This run uses the ASAP7 PDK with modified .lib files. The gates' delay, capacitance and power values were changed, so the results differ from those of the original ASAP7. The other PDK files (.lef, .gds, wire RC) are unchanged.

### config.mk
export PLATFORM = asap7
export DESIGN_NAME = clock_set_ctrl
export DESIGN_NICKNAME = d
export VERILOG_FILES = /design/src/rtl/clock_pkg.sv /design/src/rtl/btn_debounce.sv /design/src/rtl/clock_set_ctrl.sv
export SDC_FILE = /design/constraint.sdc
export NUM_CORES = 1
export LEC_CHECK = 0
export ABC_AREA = 1
export BC_NLDM_LIB_FILES = /design/modified/asap7sc7p5t_AO_RVT_FF_nldm_211120.lib /design/modified/asap7sc7p5t_INVBUF_RVT_FF_nldm_220122.lib /design/modified/asap7sc7p5t_OA_RVT_FF_nldm_211120.lib /design/modified/asap7sc7p5t_SIMPLE_RVT_FF_nldm_211120.lib /design/modified/asap7sc7p5t_SEQ_RVT_FF_nldm_220123.lib
export BUFFER_PORTS_ARGS = -buffer_cell BUFx4_ASAP7_75t_R
export CAP_MARGIN = 20
export CORE_AREA = 1 1 14.4 24.5
export CORNER = BC
export CTS_CLUSTER_SIZE = 10
export DETAILED_ROUTE_END_ITERATION = 7
export DIE_AREA = 0 0 15.4 25.5
export PLACE_DENSITY_LB_ADDON = 0.15
export RECOVER_POWER = 50
export SYNTH_ARGS = -nofsm -noshare
export SYNTH_HDL_FRONTEND = slang
export SYNTH_HIERARCHICAL = 1
export SYNTH_MINIMUM_KEEP_SIZE = 0
export SYNTH_SLANG_ARGS = --single-unit
### constraint.sdc
# times in ps, capacitances in fF
create_clock -name clk -period 282 [get_ports clk]
set_clock_uncertainty 5 [all_clocks]
set_input_delay 42.3 -clock clk [delete_from_list [all_inputs] [get_ports clk]]
set_output_delay 42.3 -clock clk [all_outputs]
set_load 2 [all_outputs]
### src/rtl/clock_pkg.sv
// Shared types and constants for the HH:MM clock set controller.
package clock_pkg;

    typedef enum logic [1:0] {
        ST_RUN     = 2'b00,
        ST_SET_HR  = 2'b01,
        ST_SET_MIN = 2'b10,
        ST_COMMIT  = 2'b11
    } state_t;

    localparam int HR_TENS_W  = 2;
    localparam int HR_ONES_W  = 4;
    localparam int MIN_TENS_W = 3;
    localparam int MIN_ONES_W = 4;

    localparam logic [HR_TENS_W-1:0]  HR_MAX_TENS      = 2'd2;
    localparam logic [HR_ONES_W-1:0]  HR_MAX_ONES_AT_2 = 4'd3;
    localparam logic [MIN_TENS_W-1:0] MIN_MAX_TENS     = 3'd5;

    // Display digit positions in blank_mask
    localparam int BLK_HR_TENS  = 5;
    localparam int BLK_HR_ONES  = 4;
    localparam int BLK_MIN_TENS = 3;
    localparam int BLK_MIN_ONES = 2;
    localparam int BLK_SEC_TENS = 1;
    localparam int BLK_SEC_ONES = 0;

    localparam logic [5:0] HR_FIELD_MASK  = (6'b1 << BLK_HR_TENS)  | (6'b1 << BLK_HR_ONES);
    localparam logic [5:0] MIN_FIELD_MASK = (6'b1 << BLK_MIN_TENS) | (6'b1 << BLK_MIN_ONES);

    typedef struct packed {
        logic [HR_TENS_W-1:0]  hr_tens;
        logic [HR_ONES_W-1:0]  hr_ones;
        logic [MIN_TENS_W-1:0] min_tens;
        logic [MIN_ONES_W-1:0] min_ones;
    } hhmm_t;

    // BCD hours +1 with 23 -> 00 wrap; minutes untouched
    function automatic hhmm_t inc_hours(input hhmm_t t);
        hhmm_t r;
        r = t;
        if (t.hr_tens == HR_MAX_TENS && t.hr_ones == HR_MAX_ONES_AT_2) begin
            r.hr_tens = '0;
            r.hr_ones = '0;
        end else if (t.hr_ones == 4'd9) begin
            r.hr_ones = '0;
            r.hr_tens = t.hr_tens + 2'd1;
        end else begin
            r.hr_ones = t.hr_ones + 4'd1;
        end
        return r;
    endfunction

    // BCD minutes +1 with 59 -> 00 wrap; hours untouched
    function automatic hhmm_t inc_minutes(input hhmm_t t);
        hhmm_t r;
        r = t;
        if (t.min_ones == 4'd9) begin
            r.min_ones = '0;
            r.min_tens = (t.min_tens == MIN_MAX_TENS) ? 3'd0 : t.min_tens + 3'd1;
        end else begin
            r.min_ones = t.min_ones + 4'd1;
        end
        return r;
    endfunction

endpackage

### src/rtl/btn_debounce.sv
// Push-button synchronizer and debouncer with a one-cycle press pulse.
module btn_debounce #(
    parameter int DEBOUNCE_CYC = 1_000_000
) (
    input  logic clk,
    input  logic rst,
    input  logic raw,
    output logic level,
    output logic press
);

    localparam int CW = (DEBOUNCE_CYC > 1) ? $clog2(DEBOUNCE_CYC) : 1;
    localparam logic [CW-1:0] CNT_LAST = CW'(DEBOUNCE_CYC - 1);

    logic          sync1;
    logic          sync2;
    logic [CW-1:0] cnt;

    // Synchronize, then accept a new level only after it has been stable long enough;
    // press fires in the same cycle the debounced level rises.
    always_ff @(posedge clk) begin
        if (!rst) begin
            sync1 <= 1'b0;
            sync2 <= 1'b0;
            cnt   <= '0;
            level <= 1'b0;
            press <= 1'b0;
        end else begin
            sync1 <= raw;
            sync2 <= sync1;
            press <= 1'b0;
            if (sync2 == level) begin
                cnt <= '0;
            end else if (cnt == CNT_LAST) begin
                cnt   <= '0;
                level <= sync2;
                press <= sync2;
            end else begin
                cnt <= cnt + 1'b1;
            end
        end
    end

endmodule

### src/rtl/clock_set_ctrl.sv
// Mode/time-set controller: 1 Hz enable, button handling, HH:MM edit and load.
//
//   state      | meaning
//   -----------+-------------------------------------------------------
//   ST_RUN     | clock running, sec_tick generated, INC ignored
//   ST_SET_HR  | editing hours, hours digits blink
//   ST_SET_MIN | editing minutes, minutes digits blink
//   ST_COMMIT  | one cycle, load pulse carries the edited time
module clock_set_ctrl
    import clock_pkg::*;
#(
    parameter int CLK_HZ       = 100_000_000,
    parameter int DEBOUNCE_CYC = 1_000_000,
    parameter int BLINK_DIV    = 25_000_000
) (
    input  logic                  clk,
    input  logic                  rst,
    input  logic                  btn_mode,
    input  logic                  btn_inc,
    input  logic [HR_TENS_W-1:0]  cur_hr_tens,
    input  logic [HR_ONES_W-1:0]  cur_hr_ones,
    input  logic [MIN_TENS_W-1:0] cur_min_tens,
    input  logic [MIN_ONES_W-1:0] cur_min_ones,
    output logic                  run_en,
    output logic                  sec_tick,
    output logic                  load,
    output logic [HR_TENS_W-1:0]  ld_hr_tens,
    output logic [HR_ONES_W-1:0]  ld_hr_ones,
    output logic [MIN_TENS_W-1:0] ld_min_tens,
    output logic [MIN_ONES_W-1:0] ld_min_ones,
    output logic [5:0]            blank_mask,
    output logic [1:0]            mode
);

    localparam int DIV_W = (CLK_HZ > 1) ? $clog2(CLK_HZ) : 1;
    localparam logic [DIV_W-1:0] DIV_LAST = DIV_W'(CLK_HZ - 1);
    localparam int BLK_W = (BLINK_DIV > 1) ? $clog2(BLINK_DIV) : 1;
    localparam logic [BLK_W-1:0] BLINK_LAST = BLK_W'(BLINK_DIV - 1);

    state_t           state;
    hhmm_t            edit;
    logic [DIV_W-1:0] div;
    logic [BLK_W-1:0] blink_cnt;
    logic             blink_ph;
    logic             blink_wrap;
    logic             blink_ph_next;
    logic             mode_level;
    logic             mode_press;
    logic             inc_level;
    logic             inc_press;
    logic             mode_p;
    logic             inc_p;

    btn_debounce #(.DEBOUNCE_CYC(DEBOUNCE_CYC)) u_deb_mode (
        .clk   (clk),
        .rst   (rst),
        .raw   (btn_mode),
        .level (mode_level),
        .press (mode_press)
    );

    btn_debounce #(.DEBOUNCE_CYC(DEBOUNCE_CYC)) u_deb_inc (
        .clk   (clk),
        .rst   (rst),
        .raw   (btn_inc),
        .level (inc_level),
        .press (inc_press)
    );

    // A press is only honoured while its debounced level is high (always true at the pulse)
    assign mode_p = mode_press & mode_level;
    assign inc_p  = inc_press & inc_level;

    // Blink phase that the edited field will show after this cycle
    always_comb begin
        blink_wrap    = (blink_cnt == BLINK_LAST);
        blink_ph_next = blink_ph ^ blink_wrap;
    end

    assign mode = state;

    // Main FSM with all outputs registered alongside the state
    always_ff @(posedge clk) begin
        if (!rst) begin
            state       <= ST_RUN;
            run_en      <= 1'b0;
            sec_tick    <= 1'b0;
            load        <= 1'b0;
            blank_mask  <= '0;
            ld_hr_tens  <= '0;
            ld_hr_ones  <= '0;
            ld_min_tens <= '0;
            ld_min_ones <= '0;
            edit        <= '0;
            div         <= '0;
            blink_cnt   <= '0;
            blink_ph    <= 1'b0;
        end else begin
            sec_tick <= 1'b0;
            load     <= 1'b0;
            case (state)
                ST_RUN: begin
                    if (mode_p) begin
                        state      <= ST_SET_HR;
                        run_en     <= 1'b0;
                        div        <= '0;
                        edit       <= {cur_hr_tens, cur_hr_ones, cur_min_tens, cur_min_ones};
                        blink_cnt  <= '0;
                        blink_ph   <= 1'b0;
                        blank_mask <= '0;
                    end else begin
                        run_en     <= 1'b1;
                        blank_mask <= '0;
                        // divider only advances once run_en is already visible
                        if (run_en) begin
                            if (div == DIV_LAST) begin
                                div      <= '0;
                                sec_tick <= 1'b1;
                            end else begin
                                div <= div + 1'b1;
                            end
                        end
                    end
                end
                ST_SET_HR: begin
                    if (mode_p) begin
                        state      <= ST_SET_MIN;
                        blink_cnt  <= '0;
                        blink_ph   <= 1'b0;
                        blank_mask <= '0;
                    end else begin
                        if (inc_p) edit <= inc_hours(edit);
                        blink_cnt  <= blink_wrap ? '0 : blink_cnt + 1'b1;
                        blink_ph   <= blink_ph_next;
                        blank_mask <= blink_ph_next ? HR_FIELD_MASK : 6'b0;
                    end
                end
                ST_SET_MIN: begin
                    if (mode_p) begin
                        state       <= ST_COMMIT;
                        load        <= 1'b1;
                        ld_hr_tens  <= edit.hr_tens;
                        ld_hr_ones  <= edit.hr_ones;
                        ld_min_tens <= edit.min_tens;
                        ld_min_ones <= edit.min_ones;
                        blank_mask  <= '0;
                    end else begin
                        if (inc_p) edit <= inc_minutes(edit);
                        blink_cnt  <= blink_wrap ? '0 : blink_cnt + 1'b1;
                        blink_ph   <= blink_ph_next;
                        blank_mask <= blink_ph_next ? MIN_FIELD_MASK : 6'b0;
                    end
                end
                ST_COMMIT: begin
                    state      <= ST_RUN;
                    run_en     <= 1'b1;
                    div        <= '0;
                    blank_mask <= '0;
                end
                default: begin
                    state <= ST_RUN;
                end
            endcase
        end
    end

endmodule
### asap7_excerpts/config.mk
# From asap7/config.mk (excerpt)
# A value set with ?= is a default, which the design's own settings replace.
export DONT_USE_CELLS          = *x1p*_ASAP7* *xp*_ASAP7*
export DONT_USE_CELLS          += SDF* ICG*
export IO_PLACER_H             ?= M4
export IO_PLACER_V             ?= M5
export MIN_ROUTING_LAYER       ?= M2
export MIN_CLK_ROUTING_LAYER   ?= M4
export MAX_ROUTING_LAYER       ?= M7
### asap7_excerpts/tech.lef
# From asap7/lef/asap7_tech_1x_201209.lef (excerpt)
LAYER M1
  TYPE ROUTING ;
  DIRECTION VERTICAL ;
  PITCH 0.036 ;
  WIDTH 0.018 ;
END M1
LAYER M2
  TYPE ROUTING ;
  DIRECTION HORIZONTAL ;
  WIDTH 0.018 ;
  PITCH 0.045 0.036 ;
END M2
LAYER M3
  TYPE ROUTING ;
  DIRECTION VERTICAL ;
  PITCH 0.036 ;
  WIDTH 0.018 ;
END M3
LAYER M4
  TYPE ROUTING ;
  DIRECTION HORIZONTAL ;
  PITCH 0.048 ;
  WIDTH 0.024 ;
END M4
LAYER M5
  TYPE ROUTING ;
  DIRECTION VERTICAL ;
  PITCH 0.048 ;
  WIDTH 0.024 ;
END M5
LAYER M6
  TYPE ROUTING ;
  DIRECTION HORIZONTAL ;
  PITCH 0.064 ;
  WIDTH 0.032 ;
END M6
LAYER M7
  TYPE ROUTING ;
  DIRECTION VERTICAL ;
  PITCH 0.064 ;
  WIDTH 0.032 ;
  TYPE ROUTING ;
  DIRECTION VERTICAL ;
END M7
# From asap7/lef/asap7sc7p5t_28_R_1x_220121a.lef (excerpt)
SITE asap7sc7p5t
  CLASS CORE ;
  SIZE 0.054 BY 0.270 ;
END asap7sc7p5t
### asap7_excerpts/setRC.tcl
# From asap7/setRC.tcl (excerpt)
# Resistance in kohm and capacitance in fF, per um of wire. Final timing uses extracted values instead.
set_layer_rc -layer M2 -resistance 4.62311E-02 -capacitance 1.84542E-01
set_layer_rc -layer M3 -resistance 3.63251E-02 -capacitance 1.53955E-01
set_layer_rc -layer M4 -resistance 2.03083E-02 -capacitance 1.89434E-01
set_layer_rc -layer M5 -resistance 1.93005E-02 -capacitance 1.71593E-01
set_layer_rc -layer M6 -resistance 1.18619E-02 -capacitance 1.76146E-01
set_layer_rc -layer M7 -resistance 1.25311E-02 -capacitance 1.47030E-01
set_wire_rc -signal -resistance 3.23151E-02 -capacitance 1.73323E-01
set_wire_rc -clock -resistance 5.13971E-02 -capacitance 1.44549E-01
### asap7_excerpts/modified/cells.lib
/* Modified .lib (not the original ASAP7 values) */
/* Excerpt of the modified library that the flow read. Cells: for some kinds of gate, the type with
   the most total area after synthesis (run 1). Some cells of the worst setup path after layout (run
   1) are included. Delay tables are given for some arcs of that path, cut to the rows and columns
   near its slews and loads. Where several tables fit an arc's edges, the slowest sets its delay;
   tables that set no delay on this path are left out. The other tables are samples, cut to their
   first index points. Units and nominal conditions, the same in each file, are given once.
   Everything else is left out. */
/* /design/modified/asap7sc7p5t_AO_RVT_FF_nldm_211120.lib (modified) */
library (asap7sc7p5t_AO_RVT_FF_nldm_211120) {
  delay_model : table_lookup;
  capacitive_load_unit (1,ff);
  leakage_power_unit : "1pW";
  time_unit : "1ps";
  voltage_unit : "1V";
  input_threshold_pct_fall : 50;
  input_threshold_pct_rise : 50;
  nom_voltage : 0.77;
  output_threshold_pct_fall : 50;
  output_threshold_pct_rise : 50;
  slew_lower_threshold_pct_fall : 10;
  slew_lower_threshold_pct_rise : 10;
  slew_upper_threshold_pct_fall : 90;
  slew_upper_threshold_pct_rise : 90;
  lu_table_template (delay_template_7x7_x1) {
    variable_1 : input_net_transition;
    variable_2 : total_output_net_capacitance;
  }
  cell (AOI21x1_ASAP7_75t_R) {
    area : 0.11664;
    leakage_power () {
      value : 61.4024;
    }
    pin (Y) {
      direction : output;
      function : "(!A1 * !B) + (!A2 * !B)";
      timing () {
        related_pin : "A2";
        timing_sense : negative_unate;
        timing_type : combinational;
        cell_rise (delay_template_7x7_x1) {
          index_1 ("10, 20, 40");
          index_2 ("0.36, 0.72, 1.44");
          values ( \
            "7.68789, 8.68771, 10.5562", \
            "9.30098, 10.4787, 12.6374", \
            "11.6359, 13.055, 15.6703" \
          );
        }
      }
    }
    pin (A1) {
      direction : input;
      capacitance : 0.967036;
      rise_capacitance : 0.954158;
      fall_capacitance : 0.967036;
    }
    pin (A2) {
      direction : input;
      capacitance : 0.850021;
      rise_capacitance : 0.849295;
      fall_capacitance : 0.850021;
    }
    pin (B) {
      direction : input;
      capacitance : 0.968464;
      rise_capacitance : 0.968464;
      fall_capacitance : 0.966521;
    }
  }
}
/* /design/modified/asap7sc7p5t_INVBUF_RVT_FF_nldm_220122.lib (modified) */
library (asap7sc7p5t_INVBUF_RVT_FF_nldm_211120) {
  lu_table_template (delay_template_7x7_x1) {
    variable_1 : input_net_transition;
    variable_2 : total_output_net_capacitance;
  }
  cell (BUFx2_ASAP7_75t_R) {
    area : 0.0729;
    leakage_power () {
      value : 104.374;
    }
    pin (Y) {
      direction : output;
      function : "A";
      timing () {
        related_pin : "A";
        timing_sense : positive_unate;
        timing_type : combinational;
        cell_fall (delay_template_7x7_x1) {
          index_1 ("5, 10, 20");
          index_2 ("11.52, 23.04, 46.08");
          values ( \
            "20.2995, 30.6627, 51.2865", \
            "21.5378, 31.9125, 52.5293", \
            "23.9208, 34.2898, 54.9203" \
          );
        }
      }
    }
    pin (A) {
      direction : input;
      capacitance : 0.455863;
      rise_capacitance : 0.455863;
      fall_capacitance : 0.455598;
    }
  }
  cell (INVx1_ASAP7_75t_R) {
    area : 0.04374;
    leakage_power () {
      value : 27.0714;
    }
    pin (Y) {
      direction : output;
      function : "!A";
      timing () {
        related_pin : "A";
        timing_sense : negative_unate;
        timing_type : combinational;
        cell_rise (delay_template_7x7_x1) {
          index_1 ("5, 10");
          index_2 ("0.72, 1.44, 2.88");
          values ( \
            "6.48656, 8.95298, 13.7826", \
            "8.33247, 11.0532, 15.8611" \
          );
        }
      }
    }
    pin (A) {
      direction : input;
      capacitance : 0.560647;
      rise_capacitance : 0.560616;
      fall_capacitance : 0.560647;
    }
  }
}
/* /design/modified/asap7sc7p5t_OA_RVT_FF_nldm_211120.lib (modified) */
library (asap7sc7p5t_OA_RVT_FF_nldm_211120) {
  lu_table_template (delay_template_7x7_x1) {
    variable_1 : input_net_transition;
    variable_2 : total_output_net_capacitance;
  }
  cell (OA21x2_ASAP7_75t_R) {
    area : 0.10206;
    leakage_power () {
      value : 110.105;
    }
    pin (Y) {
      direction : output;
      function : "(A1 * B) + (A2 * B)";
      timing () {
        related_pin : "B";
        timing_sense : positive_unate;
        timing_type : combinational;
        when : "(A1 * !A2)";
        cell_rise (delay_template_7x7_x1) {
          index_1 ("5, 10, 20");
          index_2 ("1.44, 2.88");
          values ( \
            "13.3009, 15.3926", \
            "14.0537, 16.1442", \
            "15.5239, 17.6114" \
          );
        }
      }
    }
    pin (A1) {
      direction : input;
      capacitance : 0.556521;
      rise_capacitance : 0.549108;
      fall_capacitance : 0.556521;
    }
    pin (A2) {
      direction : input;
      capacitance : 0.583641;
      rise_capacitance : 0.583641;
      fall_capacitance : 0.583579;
    }
    pin (B) {
      direction : input;
      capacitance : 0.572689;
      rise_capacitance : 0.572689;
      fall_capacitance : 0.566327;
    }
  }
}
/* /design/modified/asap7sc7p5t_SIMPLE_RVT_FF_nldm_211120.lib (modified) */
library (asap7sc7p5t_SIMPLE_RVT_FF_nldm_250407) {
  lu_table_template (delay_template_7x7) {
    variable_1 : input_net_transition;
    variable_2 : total_output_net_capacitance;
  }
  power_lut_template (power_template_7x7) {
    variable_1 : input_transition_time;
    variable_2 : total_output_net_capacitance;
  }
  cell (AND3x1_ASAP7_75t_R) {
    area : 0.08748;
    cell_leakage_power : 92.2097;
    leakage_power () {
      value : 92.2097;
    }
    pin (Y) {
      direction : output;
      function : "(A * B * C)";
      timing () {
        related_pin : "A";
        timing_sense : positive_unate;
        timing_type : combinational;
        cell_rise (delay_template_7x7) {
          index_1 ("10, 20");
          index_2 ("2.88, 5.76");
          values ( \
            "20.9386, 27.8242", \
            "23.1415, 30.0231" \
          );
        }
      }
    }
    pin (A) {
      direction : input;
      capacitance : 0.731721;
      rise_capacitance : 0.730713;
      fall_capacitance : 0.731721;
    }
    pin (B) {
      direction : input;
      capacitance : 0.685941;
      rise_capacitance : 0.685941;
      fall_capacitance : 0.673429;
    }
    pin (C) {
      direction : input;
      capacitance : 0.722867;
      rise_capacitance : 0.722867;
      fall_capacitance : 0.709495;
    }
  }
  cell (NAND2x1_ASAP7_75t_R) {
    area : 0.08748;
    cell_leakage_power : 49.6555;
    leakage_power () {
      value : 49.6555;
    }
    pin (Y) {
      direction : output;
      function : "(!A) + (!B)";
      timing () {
        related_pin : "B";
        timing_sense : negative_unate;
        timing_type : combinational;
        cell_fall (delay_template_7x7) {
          index_1 ("20, 40, 80");
          index_2 ("2.88, 5.76, 11.52");
          values ( \
            "17.1415, 24.7694, 39.1965", \
            "21.5642, 31.4571, 46.8673", \
            "26.7425, 39.9756, 60.0495" \
          );
        }
      }
      internal_power () {
        related_pin : "B";
        rise_power (power_template_7x7) {
          index_1 ("5, 10, 20");
          index_2 ("0.72, 1.44");
          values ( \
            "0.235683, 0.257677", \
            "0.214957, 0.234039", \
            "0.207629, 0.219045" \
          );
        }
      }
    }
    pin (A) {
      direction : input;
      capacitance : 0.992662;
      rise_capacitance : 0.992662;
      fall_capacitance : 0.961685;
    }
    pin (B) {
      direction : input;
      capacitance : 0.994106;
      rise_capacitance : 0.992625;
      fall_capacitance : 0.994106;
    }
  }
  cell (NOR2x1_ASAP7_75t_R) {
    area : 0.08748;
    cell_leakage_power : 61.4697;
    leakage_power () {
      value : 61.4697;
    }
    pin (Y) {
      direction : output;
      function : "(!A * !B)";
      timing () {
        related_pin : "B";
        timing_sense : negative_unate;
        timing_type : combinational;
        cell_rise (delay_template_7x7) {
          index_1 ("40, 80");
          index_2 ("0.72, 1.44");
          values ( \
            "10.3387, 13.5952", \
            "13.1327, 17.3964" \
          );
        }
      }
      internal_power () {
        related_pin : "B";
        rise_power (power_template_7x7) {
          index_1 ("5, 10");
          index_2 ("0.72, 1.44, 2.88");
          values ( \
            "0.49536, 0.506808, 0.516015", \
            "0.482633, 0.492126, 0.504637" \
          );
        }
      }
    }
    pin (A) {
      direction : input;
      capacitance : 0.91513;
      rise_capacitance : 0.88431;
      fall_capacitance : 0.91513;
    }
    pin (B) {
      direction : input;
      capacitance : 0.92752;
      rise_capacitance : 0.92752;
      fall_capacitance : 0.925873;
    }
  }
  cell (OR4x1_ASAP7_75t_R) {
    area : 0.10206;
    cell_leakage_power : 87.4113;
    leakage_power () {
      value : 87.4113;
    }
    pin (Y) {
      direction : output;
      function : "(A) + (B) + (C) + (D)";
      timing () {
        related_pin : "A";
        timing_sense : positive_unate;
        timing_type : combinational;
        cell_rise (delay_template_7x7) {
          index_1 ("5, 10");
          index_2 ("0.72, 1.44");
          values ( \
            "11.3781, 13.7274", \
            "13.0038, 15.3559" \
          );
        }
      }
    }
    pin (A) {
      direction : input;
      capacitance : 0.610945;
      rise_capacitance : 0.610945;
      fall_capacitance : 0.609503;
    }
    pin (B) {
      direction : input;
      capacitance : 0.57069;
      rise_capacitance : 0.559994;
      fall_capacitance : 0.57069;
    }
    pin (C) {
      direction : input;
      capacitance : 0.569471;
      rise_capacitance : 0.557689;
      fall_capacitance : 0.569471;
    }
    pin (D) {
      direction : input;
      capacitance : 0.586312;
      rise_capacitance : 0.573503;
      fall_capacitance : 0.586312;
    }
  }
  cell (TIELOx1_ASAP7_75t_R) {
    area : 0.04374;
    cell_leakage_power : 2.03477;
    leakage_power () {
      value : 2.03477;
    }
    pin (L) {
      direction : output;
      function : "0";
    }
  }
  cell (XOR2x2_ASAP7_75t_R) {
    area : 0.16038;
    cell_leakage_power : 126.176;
    leakage_power () {
      value : 126.176;
    }
    pin (Y) {
      direction : output;
      function : "(A * !B) + (!A * B)";
      timing () {
        related_pin : "A";
        timing_sense : non_unate;
        timing_type : combinational;
        cell_rise (delay_template_7x7) {
          index_1 ("5, 10");
          index_2 ("1.44, 2.88");
          values ( \
            "27.6957, 30.7953", \
            "29.4549, 32.5595" \
          );
        }
      }
    }
    pin (A) {
      direction : input;
      capacitance : 0.975909;
      rise_capacitance : 0.900345;
      fall_capacitance : 0.975909;
    }
    pin (B) {
      direction : input;
      capacitance : 1.06011;
      rise_capacitance : 1.06011;
      fall_capacitance : 1.0537;
    }
  }
}
/* /design/modified/asap7sc7p5t_SEQ_RVT_FF_nldm_220123.lib (modified) */
library (asap7sc7p5t_SEQ_RVT_FF_nldm_220123) {
  lu_table_template (delay_template_7x7) {
    variable_1 : input_net_transition;
    variable_2 : total_output_net_capacitance;
  }
  power_lut_template (passive_power_template_7x1) {
    variable_1 : input_transition_time;
  }
  cell (DFFHQNx1_ASAP7_75t_R) {
    area : 0.2916;
    leakage_power () {
      value : 203.442;
    }
    pin (QN) {
      direction : output;
      function : "IQN";
      timing () {
        related_pin : "CLK";
        timing_sense : non_unate;
        timing_type : rising_edge;
        cell_fall (delay_template_7x7) {
          index_1 ("5, 10");
          index_2 ("5.76, 11.52");
          values ( \
            "52.4425, 67.8112", \
            "54.0322, 69.3856" \
          );
        }
      }
    }
    pin (CLK) {
      direction : input;
      capacitance : 0.412388;
      rise_capacitance : 0.408785;
      fall_capacitance : 0.412388;
      internal_power () {
        when : "(!D * !QN)";
        fall_power (passive_power_template_7x1) {
          index_1 ("5, 10, 20");
          values ( \
            "0.737237, 0.731286, 0.72599" \
          );
        }
      }
    }
    pin (D) {
      direction : input;
      capacitance : 0.490866;
      rise_capacitance : 0.490866;
      fall_capacitance : 0.489212;
    }
    ff (IQN,IQNN) {
      clocked_on : "CLK";
      next_state : "!D";
    }
  }
}
The following results are with the modified .lib, not the original.
**The excerpt's cells in the synthesized netlist (run 1)**

Cells by type:

| cell | number | total area (µm²) |
|---|---|---|
| DFFHQNx1 | 134 | 39.074 |
| NOR2x1 | 107 | 9.360 |
| NAND2x1 | 82 | 7.173 |
| AOI21x1 | 47 | 5.482 |
| INVx1 | 122 | 5.336 |
| AND3x1 | 55 | 4.811 |
| OA21x2 | 40 | 4.082 |
| XOR2x2 | 18 | 2.887 |
| BUFx2 | 20 | 1.458 |
| OR4x1 | 2 | 0.204 |
| TIELOx1 | 1 | 0.044 |
| other types (29) | 311 | 42.311 |
| all cells | 939 | 122.224 |

**Slew, load and delay along the final worst setup path (run 1)**

Extracted parasitics: loads include the wires, and delays are computed at the effective capacitance, not at the whole load.

- Kind: register -> register
- Launch clock arrival: 40.7 ps

Arc by arc:

| cell | pins | edge in and out | input wire delay (ps) | input transition (ps) | fanout | output load (fF) | cell delay (ps) | output arrival (ps) |
|---|---|---|---|---|---|---|---|---|
| DFFHQNx1 | CLK -> QN | rise -> fall | 0.0 | 7.1 | 8 | 9.05 | 61.4 | 102.1 |
| NAND2x1 | A -> Y | fall -> rise | 0.6 | 58.9 | 3 | 2.61 | 34.5 | 137.2 |
| NOR2x1 | B -> Y | rise -> fall | 0.1 | 38.9 | 2 | 1.78 | 14.0 | 151.4 |
| BUFx2 | A -> Y | fall -> fall | 0.1 | 19.7 | 29 | 24.78 | 31.5 | 183.0 |
| NOR2x1 | B -> Y | fall -> rise | 0.5 | 56.0 | 1 | 0.92 | 12.4 | 196.0 |
| AND3x1 | A -> Y | rise -> rise | 0.1 | 16.2 | 6 | 4.76 | 26.5 | 222.7 |
| NAND2x1 | B -> Y | rise -> fall | 0.6 | 29.5 | 6 | 4.92 | 25.0 | 248.3 |
| AOI21x1 | A2 -> Y | fall -> rise | 0.7 | 37.4 | 1 | 0.68 | 12.6 | 261.6 |
| OA21x2 | B -> Y | rise -> rise | 0.1 | 14.1 | 1 | 0.55 | 13.4 | 275.0 |

- Arrival time: 275.1 ps
- Required time: 304.7 ps
- Path slack: 29.6 ps

The following results are with the modified .lib, not the original.
==> out/qor.yml, run 1 <==
hpwl_um: 1674
arrival_ps: 275
wl_per_cell_um: 1.817
slew_headroom: 0.7290
cp_slowest_cell: "DFFHQNx1"
first_pass_iters: 4
p_per_area_nw_per_um2: 11840
cts_hold_buf: 0
path_cells: "NAND2x1 -> NOR2x1 -> BUFx2 -> NOR2x1 -> AND3x1 -> NAND2x1 -> AOI21x1 -> OA21x2"
maxCapViolCount: 0
cts_made_buffers: 17
synth-async-reset-ratio: 0
required_ps: 305
hold_violations: 0
cp-end-kind: "flop"
rows: 86
ys_seq_area_frac: 0.3197
drtIter0Drc: 106
path_max_fanout: 29
die_y_um: 25.50
wirelength_um: 2101
max_clock_freq_mhz: 3963
numPortBuffers: 38
ys_types: 40
place.gp.congestion: 0.5565
fin_area_um2: 134.1
ys_warn_count: 34
pin_count: 41
synth_top_area_frac: 0.3197
setup.worst_path.start_class: "flop"
crit_start: "mode[0]$_SDFFE_PN0P_"
finalSetupViolations: 0
p_leak_nw: 89.83
cts_tree: "built"
root_buffer: "BUFx8"
coreArea_um2: 309.7
vias_per_cell: 6.230
htree_levels: 4
initial_core_util: 0.3946
syn_inst: 939
drcViolationCount: 0
crit_path_end: "edit[6]$_SDFFE_PN0P_"
clkTransAtPathRegs_ps: 7
final.min_clock_period_ps: 252.4
fp.dieW_um: 15.40
synth_seq_cells: 134
setup_tns_ps: 0
drv_slew: 0
yosysTopAreaCell: "DFFHQNx1"
rrSetupSlack_ps: 30
n_antenna_cell: 0
final_net_count: 989
synthAdderAreaFrac: 0
track_usage: 0.06825
place_area_um2: 128.2
reg2reg_to: "edit[6]$_SDFFE_PN0P_"
clock_path_buffers: 2
grt_pass1_wl_um: 3418
cts.repair.resized: 0
area_growth_syn_to_layout_pct: 9.746
drive_gt1_frac: 0.2876
layout_common_cells: "134 x DFFHQNx1, 125 x INVx1, 109 x NOR2x1, 87 x NAND2x1, 55 x AND3x1"
final.period_utilization: 0.8949
worstMarginPinSlew_ps: 86.72
status: "complete, no violations"
timing.rr.start: "mode[0]$_SDFFE_PN0P_"
synth_compound_area_frac: 0.1453
critPathTopFamily: "simple AND/OR/NAND/NOR gates"
dieArea_um2: 392.7
final_common_cell: "DFFHQNx1"
synth_top_flop_cell: "DFFHQNx1"
synth_comb_area_leader: "simple AND/OR/NAND/NOR gates"
num_vias: 7202
ant_nets: 0
postCtsSetupBuffers: 0
worstHoldPathType: "in2reg"
synth_area_leaders: "DFFHQNx1 32%, NOR2x1 7.7%, NAND2x1 5.9%, NOR3x2 5.2%, NOR3x1 4.9%"
grt_max_degree: 37
cp_num_buf_inv: 1
cp.depth: 8
yosys.area_share.simple: 0.4222
fin_util: 0.4331
max_stage_delay_ps: 61
ir_drop_mv: 4.965
clk_latency_ps: 42
grt_pass1_vias: 7094
critPathKind: "reg2reg"
syn_area_per_cell_um2: 0.1302
r2r_cells: 8
syn_area_um2: 122.2
rsz0062_at_grt: "no"
synthXorXnorAreaFrac: 0.02923
power.total_mw: 1.588
cts_sinks: 134
grt_remaining_overflow: 0
kinds of logic after synthesis:
kind of cell,count (synthesis)
AND/OR/NAND/NOR,447
buffers and inverters,171
AO/OA/AOI/OAI,164
flip-flops,134
XOR/XNOR,22
other,1
worst reg2reg max path, stage delays in order (launching register included):
cell and delay (ps):
DFFHQNx1 61, NAND2x1 35, NOR2x1 14, BUFx2 32
NOR2x1 13, AND3x1 27, NAND2x1 26, AOI21x1 13
OA21x2 13
cell usage after synthesis, types with 8 or more instances:
cell	instances
AND2x2	49
BUFx6f	9
OA211x2	17
NAND2x2	8
AND4x1	16
BUFx2	20
NOR3x1	37
NOR2x2	33
AND3x1	55
DFFHQNx1	134
AND2x4	8
XOR2x2	18
INVx1	122
AOI21x1	47
NOR2x1	107
NAND3x1	20
AO21x1	31
OAI21x1	20
INVx2	8
NOR3x2	22
OA21x2	40
NAND2x1	82
per-stage QoR:
| step | hold slack [ps] | std cells | worst slack (ps) |
|---|---|---|---|
| 3_3_place_gp | 30.41 | 1125 | 38.27 |
| 4_1_cts | 4.893 | 1156 | 37.37 |
| 6_report | 7.271 | 1156 | 29.65 |
| 2_1_floorplan | 26.52 | 940 | 73.62 |
| 5_1_grt | 4.387 | 1156 | 17.56 |
| 3_5_place_dp | 30.62 | 1125 | 34.52 |
routing by layer:
metal | share of wire | GRT usage | wire length, µm | up-vias
M7 | 0 | 0 | 0 | -
M5 | 0.024 | 0.02136 | 50 | 0
M6 | 0 | 0 | 0 | 0
M3 | 0.59 | 0.1660 | 1243 | 149
M4 | 0.031 | 0.01637 | 66 | 45
M1 | - | - | - | 3068
M2 | 0.35 | 0.1224 | 741 | 3940
report_power, final:
part | leakage (nW) | internal [mW] | total [mW] | switching [mW]
combinational | 52.4 | 0.0180 | 0.0447 | 0.0266
clock | 7.66 | 0.509 | 0.805 | 0.295
sequential | 29.8 | 0.736 | 0.738 | 0.00232
total | 89.8 | 1.26 | 1.59 | 0.324
flip-flops by register name (all words and copies together) (netlist names):
name and count:
load 1, u_deb_mode/sync2 1, blink_ph 1, ld_hr_tens 2
run_en 1, u_deb_mode/level 1, u_deb_mode/press 1, blink_cnt 25
u_deb_inc/sync2 1, u_deb_inc/cnt 20, blank_mask 2, sec_tick 1
u_deb_inc/level 1, mode 2, ld_min_tens 3, div 27
edit 13, u_deb_mode/cnt 20, u_deb_inc/sync1 1, ld_hr_ones 4
u_deb_mode/sync1 1, ld_min_ones 4, u_deb_inc/press 1
cell type report:
class                           instances  area [µm²]
Timing Repair Buffer                   50       4.841
Multi-Input combinational cell        633       72.26
Clock buffer                           20       5.934
Sequential cell                       134       39.07
Tap cell                              172       5.016
Clock inverter                         11      0.8748
Tie cell                                2     0.08748
Fill cell                            1556       175.6
Inverter                              134       6.051
worst min path at each step:
stage	startpoint	endpoint	slack (ps)	depth (start not counted)
2_1_floorplan	u_deb_inc/sync1$_SDFF_PN0_	u_deb_inc/sync2$_SDFF_PN0_	27	1
3_3_place_gp	u_deb_inc/sync1$_SDFF_PN0_	u_deb_inc/sync2$_SDFF_PN0_	30	1
3_5_place_dp	u_deb_inc/sync1$_SDFF_PN0_	u_deb_inc/sync2$_SDFF_PN0_	31	1
4_1_cts	btn_inc	u_deb_inc/sync1$_SDFF_PN0_	5	2
5_1_grt	btn_mode	u_deb_mode/sync1$_SDFF_PN0_	4	2
6_report	btn_mode	u_deb_mode/sync1$_SDFF_PN0_	7	2
Power figures use the tool's default switching activity.
==> inputs of run 2 (changes only) <==
Settings changed: CORE_AREA 1 1 14.4 24.5 to 1 1 22 16, DIE_AREA 0 0 15.4 25.5 to 0 0 23 17, TNS_END_PERCENT set to 100.
The following results are with the modified .lib, not the original.
==> run 2 against run 1 <==
Net effect: sequential share of layout area increased by 0.50 points; design area decreased by 1.7%; critical path depth unchanged; combinational power about the same; routed wire length decreased by 3.0%; cell count decreased by 5.4%; global-route usage decreased by 0.20 points; non-clock buffer count decreased by 1; power decreased by 2.8%; die area decreased by 0.43%; largest power group unchanged; highest routed layer unchanged.
==> out/qor.yml, run 2 (same netlist as run 1, synthesis figures left out) <==
drtIter0Drc: 159  # +50%
numPortBuffers: 38  # unchanged
maxCapViolCount: 0  # unchanged
hold_violations: 0  # unchanged
p_per_area_nw_per_um2: 11700  # -1.1%
place.gp.congestion: 0.5517  # -0.86%
finalSetupViolations: 0  # unchanged
worstMarginPinSlew_ps: 86.27  # -0.4535 ps
first_pass_iters: 3  # -1
path_cells: "NAND2x1 -> NOR2x1 -> BUFx2 -> NOR2x1 -> AND3x1 -> NAND2x1 -> AOI21x1 -> OA21x2"
ir_drop_mv: 4.766  # -4.0%
worstHoldPathType: "in2reg"
drcViolationCount: 0  # unchanged
status: "complete, no violations"
wl_m4_um: 102  # +55%
path_max_fanout: 29  # unchanged
final_common_cell: "DFFHQNx1"
drt-m2-wl_um: 1103  # +49%
wl_m3_um: 780  # -37%
wirelength_um: 2037  # -3.0%
power.total_mw: 1.543  # -2.8%
largest_register_ff_count: 27  # unchanged
max_stage_delay_ps: 61  # about the same
dieArea_um2: 391.0  # -0.43%
critPathKind: "reg2reg"
grt_remaining_overflow: 0  # unchanged
drv_slew: 0  # unchanged
area_growth_syn_to_layout_pct: 7.897
ant_nets: 0  # unchanged
dp_slack_ps: 36.16  # +1.642 ps
max_clock_freq_mhz: 4021  # +1.5%
reg_top3: "div: 27 flops, blink_cnt: 25 flops"
postCtsSetupBuffers: 0  # unchanged
root_buffer: "BUFx4"
setup.worst_path.start_class: "flop"
clk_latency_ps: 43  # about the same
arrival_ps: 275  # about the same
grt_pass1_vias: 6487  # -8.6%
clkTransAtPathRegs_ps: 8  # about the same
drive_gt1_frac: 0.2876  # unchanged
htree_levels: 4  # unchanged
rows: 55  # -36%
num_vias: 7270  # +0.94%
cp-end-kind: "flop"
initial_core_util: 0.3928  # -0.001813
critPathTopFamily: "simple AND/OR/NAND/NOR gates"
n_antenna_cell: 0  # unchanged
pin_count: 41  # unchanged
layout_common_cells: "134 x DFFHQNx1, 126 x INVx1, 110 x NOR2x1, 85 x NAND2x1, 55 x AND3x1"
cts_hold_buf: 0  # unchanged
die_y_um: 17  # -33%
cts_tree: "built"
required_ps: 308  # +4 ps
hpwl_um: 1547  # -7.6%
vias_per_cell: 6.645  # +6.7%
rsz0062_at_grt: "no"
largest_register: "div"
final.period_utilization: 0.8819  # -0.01295
worst_slack_ps: 33.30  # +3.653 ps
coreArea_um2: 311.1  # +0.46%
whs_ps: 6.794  # -0.4775 ps
cp_num_buf_inv: 1  # unchanged
cts_sinks: 134  # unchanged
grt_pass1_wl_um: 3321  # -2.8%
setup_tns_ps: 0  # unchanged
cts_made_buffers: 17  # unchanged
slew_headroom: 0.7304  # +0.001417
cts.repair.resized: 0  # unchanged
cp_slowest_cell: "DFFHQNx1"
p_leak_nw: 89.31  # -0.57%
track_usage: 0.06629  # -0.001958
final_net_count: 988  # -0.10%
wl_per_cell_um: 1.862  # +2.4%
clock_path_buffers: 2  # unchanged
fp.dieW_um: 23  # +49%
grt_max_degree: 37  # unchanged
final.min_clock_period_ps: 248.7  # -3.653 ps
-- run 2: cell count changes in the layout (fill, tap and decap cells not counted), sizes merged --
cell / previous run / this run
BUF: 70 / 74
INV: 145 / 141
-- run 2: final cells by class --
class                      instances  area [µm²]
clock buffer                      25       5.905
clock inverter                     7      0.4957
fill                            1470       179.3
inverter                         134       6.036
multi-input combinational        633       72.32
sequential                       134       39.07
tap                              110       3.208
tie                                2     0.08748
timing repair buffer              49       4.753
-- run 2: through the flow --
stage | instances | utilization | instance area (µm²)
detailed placement | 1062 | 0.4060 | 126.3
global placement | 1062 | 0.4060 | 126.3
CTS | 1094 | 0.4266 | 132.7
global route | 1094 | 0.4239 | 131.9
floorplan | 940 | - | 122.3
finish | 1094 | 0.4239 | 131.9
-- run 2: worst paths after layout --
| check | start | endpoint | slack (ps) | depth (start not counted) |
|---|---|---|---|---|
| max | mode[0]$_SDFFE_PN0P_ | edit[5]$_SDFFE_PN0P_ | 33 | 8 |
| min | btn_inc | u_deb_inc/sync1$_SDFF_PN0_ | 7 | 2 |
| min reg2reg | u_deb_inc/sync1$_SDFF_PN0_ | u_deb_inc/sync2$_SDFF_PN0_ | 26 | 1 |
| max reg2reg | mode[0]$_SDFFE_PN0P_ | edit[5]$_SDFFE_PN0P_ | 33 | 8 |
-- run 2: layer usage --
metal,up-vias,global-route usage,part of all wire
M7,-,0,0
M1,3071,-,-
M2,3976,0.1879,0.54
M3,181,0.1006,0.38
M5,0,0.01907,0.025
M6,0,0,0
M4,42,0.02076,0.050
-- run 2: power breakdown --
part           leakage, nW  total, mW  internal [mW]  switching [mW]
combinational         52.3     0.0445         0.0177          0.0268
sequential            29.8      0.735          0.733         0.00217
clock                 7.17      0.763          0.498           0.265
